===== config.mk =====
export PLATFORM = asap7
export DESIGN_NAME = fetch_unit
export DESIGN_NICKNAME = d
export VERILOG_FILES = /design/src/rtl/fetch_unit.sv
export SDC_FILE = /design/constraint.sdc
export NUM_CORES = 1
export LEC_CHECK = 0
export ABC_CLOCK_PERIOD_IN_PS = 330
export BUFFER_PORTS_ARGS = -buffer_cell BUFx4_ASAP7_75t_R
export CAP_MARGIN = 20
export CORE_MARGIN = 1
export CORE_UTILIZATION = 32
export CORNER = TC
export DETAILED_ROUTE_END_ITERATION = 12
export PLACE_DENSITY_LB_ADDON = 0.25
export SYNTH_ARGS = -nofsm -noshare
export SYNTH_HDL_FRONTEND = slang
export SYNTH_SLANG_ARGS = --single-unit

===== constraint.sdc =====
# times in ps, capacitances in fF
create_clock -name clk -period 330 [get_ports clk]
set_input_delay 99 -clock clk [delete_from_list [all_inputs] [get_ports clk]]
set_output_delay 99 -clock clk [all_outputs]
set_load 2 [all_outputs]

===== src/rtl/fetch_unit.sv =====
// Instruction-fetch stage.
// Issues sequential word fetches to a 1-cycle-latency synchronous instruction
// memory, buffers returned words with their PCs in a small circular prefetch
// FIFO, and presents the head to decode over a valid/ready handshake.
// A redirect flushes the FIFO and drops whatever response is still in flight.
module fetch_unit #(
    parameter logic [31:0] RESET_PC = 32'h0000_0000,
    parameter int          DEPTH    = 4
) (
    input  logic                     clk,
    input  logic                     reset,          // active-low, asynchronous
    output logic                     imem_req,
    output logic [31:0]              imem_addr,
    input  logic [31:0]              imem_rdata,
    input  logic                     redirect_valid,
    input  logic [31:0]              redirect_pc,
    output logic                     id_valid,
    input  logic                     id_ready,
    output logic [31:0]              id_instr,
    output logic [31:0]              id_pc,
    output logic [$clog2(DEPTH):0]   fifo_count
);

    localparam int PW = $clog2(DEPTH);
    localparam int CW = PW + 1;
    // Occupancy plus in-flight credit is compared against DEPTH at CW+1 bits
    // so the sum can never wrap.
    localparam logic [CW:0]   DEPTH_C = (CW+1)'(DEPTH);
    localparam logic [CW-1:0] FULL_C  = CW'(DEPTH);

    // Fetch-side state
    logic [31:0]   fetch_pc_q, fetch_pc_d;
    logic [31:0]   req_pc_q, req_pc_d;
    logic          inflight_q, inflight_d;
    logic          kill_q, kill_d;

    // FIFO state
    logic [PW-1:0] rd_ptr_q, rd_ptr_d;
    logic [PW-1:0] wr_ptr_q, wr_ptr_d;
    logic [CW-1:0] count_q, count_d;
    logic [31:0]   entry_instr_q [DEPTH];
    logic [31:0]   entry_pc_q    [DEPTH];
    logic [DEPTH-1:0] entry_wr_en;

    // Control strobes
    logic          issue;
    logic          push;
    logic          pop;
    logic [CW:0]   credit_used;

    // The low two bits of the redirect target are discarded by design.
    logic          unused_redirect_lo;
    assign unused_redirect_lo = ^redirect_pc[1:0];

    // Credit check: buffered entries plus the outstanding request must leave
    // room for one more response. A same-cycle pop deliberately does not count.
    always_comb begin
        credit_used = {1'b0, count_q} + {{CW{1'b0}}, inflight_q};
        issue       = reset & ~redirect_valid & (credit_used < DEPTH_C);
    end

    // Response push and decode pop; a redirect suppresses both.
    always_comb begin
        push = inflight_q & ~kill_q & ~redirect_valid;
        pop  = id_valid & id_ready;
    end

    // Next-state for the fetch PC, the captured request PC, and the kill flag.
    always_comb begin
        fetch_pc_d = fetch_pc_q;
        req_pc_d   = req_pc_q;
        inflight_d = issue;
        kill_d     = 1'b0;
        if (redirect_valid) begin
            fetch_pc_d = {redirect_pc[31:2], 2'b00};
            // Anything outstanding right now belongs to the old stream.
            kill_d     = inflight_q;
        end else if (issue) begin
            fetch_pc_d = fetch_pc_q + 32'd4;   // wraps naturally at 2^32
            req_pc_d   = fetch_pc_q;
        end
    end

    // Next-state for FIFO pointers and occupancy; a redirect flushes everything.
    always_comb begin
        rd_ptr_d = rd_ptr_q;
        wr_ptr_d = wr_ptr_q;
        count_d  = count_q;
        if (redirect_valid) begin
            rd_ptr_d = '0;
            wr_ptr_d = '0;
            count_d  = '0;
        end else begin
            if (push) begin
                wr_ptr_d = wr_ptr_q + PW'(1);
            end
            if (pop) begin
                rd_ptr_d = rd_ptr_q + PW'(1);
            end
            case ({push, pop})
                2'b10:   count_d = count_q + CW'(1);
                2'b01:   count_d = count_q - CW'(1);
                default: count_d = count_q;
            endcase
        end
    end

    // State register with asynchronous active-low reset.
    always_ff @(posedge clk or negedge reset) begin
        if (!reset) begin
            fetch_pc_q <= RESET_PC;
            req_pc_q   <= RESET_PC;
            inflight_q <= 1'b0;
            kill_q     <= 1'b0;
            rd_ptr_q   <= '0;
            wr_ptr_q   <= '0;
            count_q    <= '0;
        end else begin
            fetch_pc_q <= fetch_pc_d;
            req_pc_q   <= req_pc_d;
            inflight_q <= inflight_d;
            kill_q     <= kill_d;
            rd_ptr_q   <= rd_ptr_d;
            wr_ptr_q   <= wr_ptr_d;
            count_q    <= count_d;
        end
    end

    // Per-entry write enables decoded from the write pointer.
    genvar gi;
    generate
        for (gi = 0; gi < DEPTH; gi++) begin : g_wr_en
            assign entry_wr_en[gi] = push && (wr_ptr_q == PW'(gi));
        end
    endgenerate

    // FIFO storage; contents need no reset because the outputs are gated by
    // occupancy.
    always_ff @(posedge clk) begin
        for (int i = 0; i < DEPTH; i++) begin
            if (entry_wr_en[i]) begin
                entry_instr_q[i] <= imem_rdata;
                entry_pc_q[i]    <= req_pc_q;
            end
        end
    end

    // Output decode: memory interface and decode-side head presentation.
    always_comb begin
        imem_req   = issue;
        imem_addr  = fetch_pc_q;
        fifo_count = count_q;
        id_valid   = (count_q != '0) & ~redirect_valid;
        id_instr   = 32'd0;
        id_pc      = 32'd0;
        if (id_valid) begin
            id_instr = entry_instr_q[rd_ptr_q];
            id_pc    = entry_pc_q[rd_ptr_q];
        end
    end

    // The credit rule guarantees a response always has a free slot.
    no_push_when_full: assert property (@(posedge clk) disable iff (!reset)
        !(push && (count_q == FULL_C)));

endmodule


===== asap7_excerpts/config.mk =====
# Some lines of asap7/config.mk
# The design's config.mk overrides what is set with ?=.
export DONT_USE_CELLS          = *x1p*_ASAP7* *xp*_ASAP7*
export DONT_USE_CELLS          += SDF* ICG*
export PLACE_DENSITY ?= 0.60
export MIN_ROUTING_LAYER       ?= M2
export MIN_CLK_ROUTING_LAYER   ?= M4
export MAX_ROUTING_LAYER       ?= M7

===== asap7_excerpts/tech.lef =====
# Some lines of asap7/lef/asap7_tech_1x_201209.lef
LAYER M2
  TYPE ROUTING ;
  DIRECTION HORIZONTAL ;
  WIDTH 0.018 ;
  PITCH 0.045 0.036 ;
END M2
LAYER M3
  TYPE ROUTING ;
  DIRECTION VERTICAL ;
  PITCH 0.036 ;
  WIDTH 0.018 ;
END M3
LAYER M4
  TYPE ROUTING ;
  DIRECTION HORIZONTAL ;
  PITCH 0.048 ;
  WIDTH 0.024 ;
END M4
LAYER M5
  TYPE ROUTING ;
  DIRECTION VERTICAL ;
  PITCH 0.048 ;
  WIDTH 0.024 ;
END M5
LAYER M6
  TYPE ROUTING ;
  DIRECTION HORIZONTAL ;
  PITCH 0.064 ;
  WIDTH 0.032 ;
END M6
LAYER M7
  TYPE ROUTING ;
  DIRECTION VERTICAL ;
  PITCH 0.064 ;
  WIDTH 0.032 ;
  TYPE ROUTING ;
  DIRECTION VERTICAL ;
END M7
# Some lines of asap7/lef/asap7sc7p5t_28_R_1x_220121a.lef
SITE asap7sc7p5t
  CLASS CORE ;
  SIZE 0.054 BY 0.270 ;
END asap7sc7p5t

===== asap7_excerpts/setRC.tcl =====
# Some lines of asap7/setRC.tcl
# Resistance in kohm and capacitance in fF, per um of wire. Final timing uses extracted values instead.
set_layer_rc -layer M2 -resistance 4.62311E-02 -capacitance 1.84542E-01
set_layer_rc -layer M3 -resistance 3.63251E-02 -capacitance 1.53955E-01
set_layer_rc -layer M4 -resistance 2.03083E-02 -capacitance 1.89434E-01
set_layer_rc -layer M5 -resistance 1.93005E-02 -capacitance 1.71593E-01
set_layer_rc -layer M6 -resistance 1.18619E-02 -capacitance 1.76146E-01
set_layer_rc -layer M7 -resistance 1.25311E-02 -capacitance 1.47030E-01
set_wire_rc -signal -resistance 3.23151E-02 -capacitance 1.73323E-01
set_wire_rc -clock -resistance 5.13971E-02 -capacitance 1.44549E-01

===== asap7_excerpts/cells.lib =====
/* Excerpt of the cell library that the flow read, with its values unchanged. Cells: for some kinds
   of gate, the type with the most instances after synthesis. Some cells of the worst setup path
   after synthesis are included. Some of that path's arcs have their delay table, with only the
   index points near the path's slews and loads. All files have the units and conditions of the
   first. Everything else is left out. */
/* asap7/lib/NLDM/asap7sc7p5t_AO_RVT_TT_nldm_211120.lib.gz */
library (asap7sc7p5t_AO_RVT_TT_nldm_211120) {
  delay_model : table_lookup;
  capacitive_load_unit (1,ff);
  leakage_power_unit : "1pW";
  time_unit : "1ps";
  voltage_unit : "1V";
  input_threshold_pct_fall : 50;
  input_threshold_pct_rise : 50;
  nom_temperature : 25;
  nom_voltage : 0.7;
  output_threshold_pct_fall : 50;
  output_threshold_pct_rise : 50;
  slew_lower_threshold_pct_fall : 10;
  slew_lower_threshold_pct_rise : 10;
  slew_upper_threshold_pct_fall : 90;
  slew_upper_threshold_pct_rise : 90;
  operating_conditions (PVT_0P7V_25C) {
    process : 1;
    temperature : 25;
    voltage : 0.7;
  }
  cell (AO21x1_ASAP7_75t_R) {
    area : 0.08748;
    leakage_power () {
      value : 121.333;
    }
    pin (Y) {
      direction : output;
      function : "(A1 * A2) + (B)";
    }
    pin (A1) {
      direction : input;
      capacitance : 0.556025;
    }
    pin (A2) {
      direction : input;
      capacitance : 0.57002;
    }
    pin (B) {
      direction : input;
      capacitance : 0.570737;
    }
  }
}
/* asap7/lib/NLDM/asap7sc7p5t_INVBUF_RVT_TT_nldm_220122.lib.gz */
library (asap7sc7p5t_INVBUF_RVT_TT_nldm_211120) {
  lu_table_template (delay_template_7x7_x1) {
    variable_1 : input_net_transition;
    variable_2 : total_output_net_capacitance;
  }
  cell (BUFx2_ASAP7_75t_R) {
    area : 0.0729;
    pin (Y) {
      direction : output;
      function : "A";
      timing () {
        related_pin : "A";
        timing_sense : positive_unate;
        timing_type : combinational;
        cell_rise (delay_template_7x7_x1) {
          index_1 ("10, 20, 40, 80");
          index_2 ("2.88, 5.76, 11.52, 23.04");
          values ( \
            "22.2233, 28.3809, 39.8884, 62.7182", \
            "25.515, 31.5351, 43.0399, 65.9169", \
            "31.04, 37.1229, 48.6769, 71.4952", \
            "38.488, 44.615, 56.2311, 79.1033" \
          );
        }
        cell_fall (delay_template_7x7_x1) {
          index_1 ("10, 20");
          index_2 ("2.88, 5.76");
          values ( \
            "23.2247, 28.4881", \
            "26.8191, 32.0155" \
          );
        }
      }
    }
    pin (A) {
      direction : input;
      capacitance : 0.534279;
    }
  }
  cell (INVx1_ASAP7_75t_R) {
    area : 0.04374;
    leakage_power () {
      value : 51.1588;
    }
    pin (Y) {
      direction : output;
      function : "!A";
      timing () {
        related_pin : "A";
        timing_sense : negative_unate;
        timing_type : combinational;
        cell_rise (delay_template_7x7_x1) {
          index_1 ("20, 40");
          index_2 ("0.72, 1.44, 2.88");
          values ( \
            "11.5932, 15.2686, 21.1646", \
            "15.6899, 20.6986, 28.2361" \
          );
        }
      }
    }
    pin (A) {
      direction : input;
      capacitance : 0.619928;
    }
  }
}
/* asap7/lib/NLDM/asap7sc7p5t_OA_RVT_TT_nldm_211120.lib.gz */
library (asap7sc7p5t_OA_RVT_TT_nldm_211120) {
  cell (OA21x2_ASAP7_75t_R) {
    area : 0.10206;
    leakage_power () {
      value : 177.822;
    }
    pin (Y) {
      direction : output;
      function : "(A1 * B) + (A2 * B)";
    }
    pin (A1) {
      direction : input;
      capacitance : 0.554684;
    }
    pin (A2) {
      direction : input;
      capacitance : 0.584891;
    }
    pin (B) {
      direction : input;
      capacitance : 0.572654;
    }
  }
}
/* asap7/lib/NLDM/asap7sc7p5t_SEQ_RVT_TT_nldm_220123.lib */
library (asap7sc7p5t_SEQ_RVT_TT_nldm_220123) {
  cell (DFFHQNx1_ASAP7_75t_R) {
    area : 0.2916;
    leakage_power () {
      value : 229.737;
    }
    pin (QN) {
      direction : output;
      function : "IQN";
    }
    pin (CLK) {
      direction : input;
      capacitance : 0.474736;
    }
    pin (D) {
      direction : input;
      capacitance : 0.558822;
    }
    ff (IQN,IQNN) {
      clocked_on : "CLK";
      next_state : "!D";
    }
  }
}
/* asap7/lib/NLDM/asap7sc7p5t_SIMPLE_RVT_TT_nldm_211120.lib.gz */
library (asap7sc7p5t_SIMPLE_RVT_TT_nldm_211120) {
  lu_table_template (delay_template_7x7_x1) {
    variable_1 : input_net_transition;
    variable_2 : total_output_net_capacitance;
  }
  cell (NAND2x1_ASAP7_75t_R) {
    area : 0.08748;
    leakage_power () {
      value : 91.2355;
    }
    pin (Y) {
      direction : output;
      function : "(!A) + (!B)";
      timing () {
        related_pin : "B";
        timing_sense : negative_unate;
        timing_type : combinational;
        cell_fall (delay_template_7x7_x1) {
          index_1 ("5, 10");
          index_2 ("0.72, 1.44");
          values ( \
            "6.5223, 8.65977", \
            "8.14373, 10.2745" \
          );
        }
      }
    }
    pin (A) {
      direction : input;
      capacitance : 0.990183;
    }
    pin (B) {
      direction : input;
      capacitance : 0.990331;
    }
  }
  cell (OR3x1_ASAP7_75t_R) {
    area : 0.08748;
    pin (Y) {
      direction : output;
      function : "(A) + (B) + (C)";
      timing () {
        related_pin : "C";
        timing_sense : positive_unate;
        timing_type : combinational;
        cell_fall (delay_template_7x7_x1) {
          index_1 ("10, 20, 40");
          index_2 ("0.72, 1.44");
          values ( \
            "29.074, 32.6708", \
            "31.1625, 34.7543", \
            "34.8504, 38.4776" \
          );
        }
      }
    }
    pin (A) {
      direction : input;
      capacitance : 0.591509;
    }
    pin (B) {
      direction : input;
      capacitance : 0.553062;
    }
    pin (C) {
      direction : input;
      capacitance : 0.553348;
    }
  }
}

The excerpt's cells in the synthesized netlist:

Cells by type
* DFFHQNx1: number 248, area of all instances 72.317 µm²
* NAND2x1: number 206, area of all instances 18.021 µm²
* INVx1: number 171, area of all instances 7.480 µm²
* AO21x1: number 157, area of all instances 13.734 µm²
* OA21x2: number 149, area of all instances 15.207 µm²
* BUFx2: number 124, area of all instances 9.040 µm²
* OR3x1: number 19, area of all instances 1.662 µm²
* types not in the excerpt (26): number 589, area of all instances 80.686 µm²
* all cells: number 1663, area of all instances 218.146 µm²

Cell delays on the worst setup path before layout:

No wires, ideal clock.

* path type: input-to-output
* input arrival: 99.0 ps

Arc by arc
* NAND2x1: pins B -> Y, edges rise -> fall, slew at the input 0.0 ps, fanout 1, output load 0.55 fF, arc delay 4.4 ps, output arrival 103.4 ps
* OR3x1: pins C -> Y, edges fall -> fall, slew at the input 11.1 ps, fanout 1, output load 0.53 fF, arc delay 28.4 ps, output arrival 131.8 ps
* BUFx2: pins A -> Y, edges fall -> fall, slew at the input 10.8 ps, fanout 7, output load 4.75 fF, arc delay 26.9 ps, output arrival 158.7 ps
* INVx1: pins A -> Y, edges fall -> rise, slew at the input 20.4 ps, fanout 2, output load 1.07 fF, arc delay 13.5 ps, output arrival 172.2 ps
* BUFx2: pins A -> Y, edges rise -> rise, slew at the input 15.2 ps, fanout 10, output load 5.24 fF, arc delay 28.9 ps, output arrival 201.1 ps
* BUFx2: pins A -> Y, edges rise -> rise, slew at the input 26.7 ps, fanout 11, output load 7.56 fF, arc delay 37.0 ps, output arrival 238.1 ps

* arrival: 238.1 ps
* data required time: 231.0 ps
* slack: -7.1 ps

==> results.toml <==
[detailed_routing]
wirelength_um = 5190
firstDrtPassIters = 4
wl_per_cell_um = 2.36
drt_iter0_markers = 318
drcViolationCount = 0
ant_nets = 0
vias_per_cell = 7.03
vias = 15490

[finish]
drive_gt1_share_pct = 42.2
nets = 2016
area_growth_pct = 22.8
final_cells = 2202
diodes = 0

[worst_setup_path]
cp-end-kind = "output port"
worst_r2r_path_depth = 9
arrival_ps = 336
cp_slowest_cell = "DFFASRHQNx1"
critical_path.startpoint = "rd_ptr_q[0]$_DFFE_PN0P_"
cp.depth = 7
cp_max_fo = 12
worstPathCellList = "BUFx6f > BUFx12f > BUFx6f > NAND2x1 > OA211x2 > OA21x2 > BUFx4"
worst-path-buf-inv = 4
crit_required_ps = 231
crit_top_cell = "BUFx6f"
cp_top_family = "buffers and inverters"
r2r-start = "fifo_count[0]$_DFFE_PN0P_"
critPathKind = "reg2out"
reg2reg_slack_ps = 8
worstReg2RegEnd = "imem_addr[8]$_DFFE_PN0P_"
setup.worst_path.start_class = "flip-flop"
max_stage_delay_ps = 59
crit_path_end = "id_pc[16]"

[timing]
tightest_slew_ps = 248
fin_ws_ps = -105
relSlewSlack_pct = 22.5
slew_violations = 0
rsz0062_at_grt = "yes"
finClkSkew_ps = 9.50
fin_crit_ps = 435
period_share_pct = 132
fmaxAchievable_mhz = 2300
finalHoldViolCount = 0
setup_viol = 64

[cts]
clock-sinks = 317
cts_tree = "built"
numCtsBuffers = 20
cts-root-buf = "BUFx8"
clk_latency_ps = 93
cts_max_path_buffers = 3
hold_buffers = 0
htreeDepth = 1
clk_pin_slew_ps = 18

[floorplan]
rows = 96
die_h_um = 28.1
start_util_pct = 32.3
dieArea_um2 = 790
coreArea_um2 = 676
ios = 169
die_x_um = 28.1

[place]
portBuffers = 162
dp_hpwl_um = 3470
dpl.cell_count = 2123
post-place-ws_ps = -29.7
place.gp.congestion = 0.545

[global_route]
grt_pass1_wl_um = 7880
grt_remaining_overflow = 0
grt_max_degree = 70
grtUsageTotal_pct = 7.70
grt_pass1_vias = 14196

[flow_run]
cap_violations = 0

[pwr]
p_total_mw = 3.41
cellLeakagePower_nw = 275
ir_drop_mv = 4.96
power.density_mw_per_mm2 = 12700

[synthesis]
yosysWarnings = 1
synthTopCellsByArea = "DFFHQNx1 (33%), DFFASRHQNx1 (12%), NAND2x1 (8.3%), OA21x2 (7.0%), OA211x2 (6.9%)"
synth_top_area_share_pct = 33.2
synth_area_um2 = 218
ys_seq_area_share_pct = 45.1
async_flop_share_pct = 21.8
ys_seq_elements = 317
synth_flop_cell = "DFFHQNx1"
netlist_instances = 1663
yosysUniqueCellTypes = 33
avgSynthCellArea_um2 = 0.131
ys_top_cells_by_count = "DFFHQNx1 (248), NAND2x1 (206), INVx1 (171)"
yosysMostFrequentCell = "DFFHQNx1"
synth_top_area_cell = "DFFHQNx1"

[hold_path]
min_path_type = "in2reg"

[run_status]
violations = "negative setup slack"
status = "finished with violations"
==> cells by family (layout without fill, tap and decap cells) <==
logic type / Yosys count / count (layout) / share of synthesized area, %
DFF: 317 / 317 / 45.1
AOI/OAI and AO/OA: 544 / 544 / 26.3
buffers and inverters: 297 / 524 / 7.68
and+or+nand+nor: 496 / 496 / 20.3
other: 2 / 73 / 0.0401
xor gates and xnor gates: 6 / 6 / 0.441
adders and majority gates: 1 / 1 / 0.0936
==> cells in the final DEF (no fill, tap or decap), types with 11 or more instances in the layout <==
cell type    instances
NAND2x2             11
INVx1              149
AO21x1             157
AO32x1              11
INVx2               19
BUFx4              118
OA21x2             149
NAND2x1            195
AOI21x1             73
BUFx16f             18
DFFASRHQNx1         69
BUFx12f             20
AND2x2             146
BUFx3               79
DFFHQNx1           248
BUFx6f              92
OR4x1               12
OR3x1               19
TIEHIx1             69
OA211x2            129
NOR2x1              78
==> worst min path at each step <==
stage,end,from,depth (start not counted),slack (ps)
after floorplan,entry_pc_q[0][10]$_DFFE_PP_,entry_pc_q[0][10]$_DFFE_PP_,1,52
after global placement,entry_pc_q[2][23]$_DFFE_PP_,entry_pc_q[2][23]$_DFFE_PP_,1,53
after detailed placement,entry_pc_q[0][27]$_DFFE_PP_,entry_pc_q[0][27]$_DFFE_PP_,1,54
after CTS,entry_instr_q[2][12]$_DFFE_PP_,imem_rdata[12],2,33
after global routing,imem_addr[28]$_DFFE_PN0P_,redirect_pc[28],2,31
final,imem_addr[28]$_DFFE_PN0P_,redirect_pc[28],2,38
==> flip-flops by register name, summed over array words and instances, names as in the netlist <==
name and flops:
req_pc_q 30, inflight_q 1, fifo_count 3, imem_addr 30, wr_ptr_q 2, entry_instr_q 128
entry_pc_q 120, kill_q 1, rd_ptr_q 2
==> routing by layer <==
metal	part of all wire (%)	up-vias	track usage [%]	routed length [um]
M6	0	0	0	0
M4	8.3	88	2.02	431
M1	-	6018	-	-
M5	2.0	0	1.07	105
M3	45	746	14.5	2320
M2	45	8638	20.1	2340
M7	0	-	0	0
==> per-stage QoR <==
step	TNS, ps	utilization (%)	cell area, um2	hold slack (ps)
CTS	-6353	39.2	265	32.8
global route	-7000	39.6	268	31.3
global placement	-1781	36.8	249	53.2
finish	-6106	39.6	268	38.3
floorplan	0	-	221	52.1
detailed placement	-1838	36.8	249	53.6
==> where the power goes <==
part / internal (mW) / switching, mW
sequential: 1.46 / 0.170
clock: 0.490 / 0.437
combinational: 0.492 / 0.360
==> repair_timing <==
action                     in CTS  in global routing
setup buffers                  16                 19
resized for setup             157                 37
cloned                          9                  4
setup endpoints to repair      77                 82
pin swaps                      16                 24
==> final cells by class <==
type / instances / area [um2]
Clock buffer: 28 / 7.51
Clock inverter: 8 / 1.21
Fill cell: 3264 / 408
Inverter: 171 / 7.90
Multi-Input combinational cell: 1047 / 103
Sequential cell: 317 / 98.5
Tap cell: 241 / 7.03
Tie cell: 73 / 3.19
Timing Repair Buffer: 317 / 39.2
(Power assumes the default switching activity.)
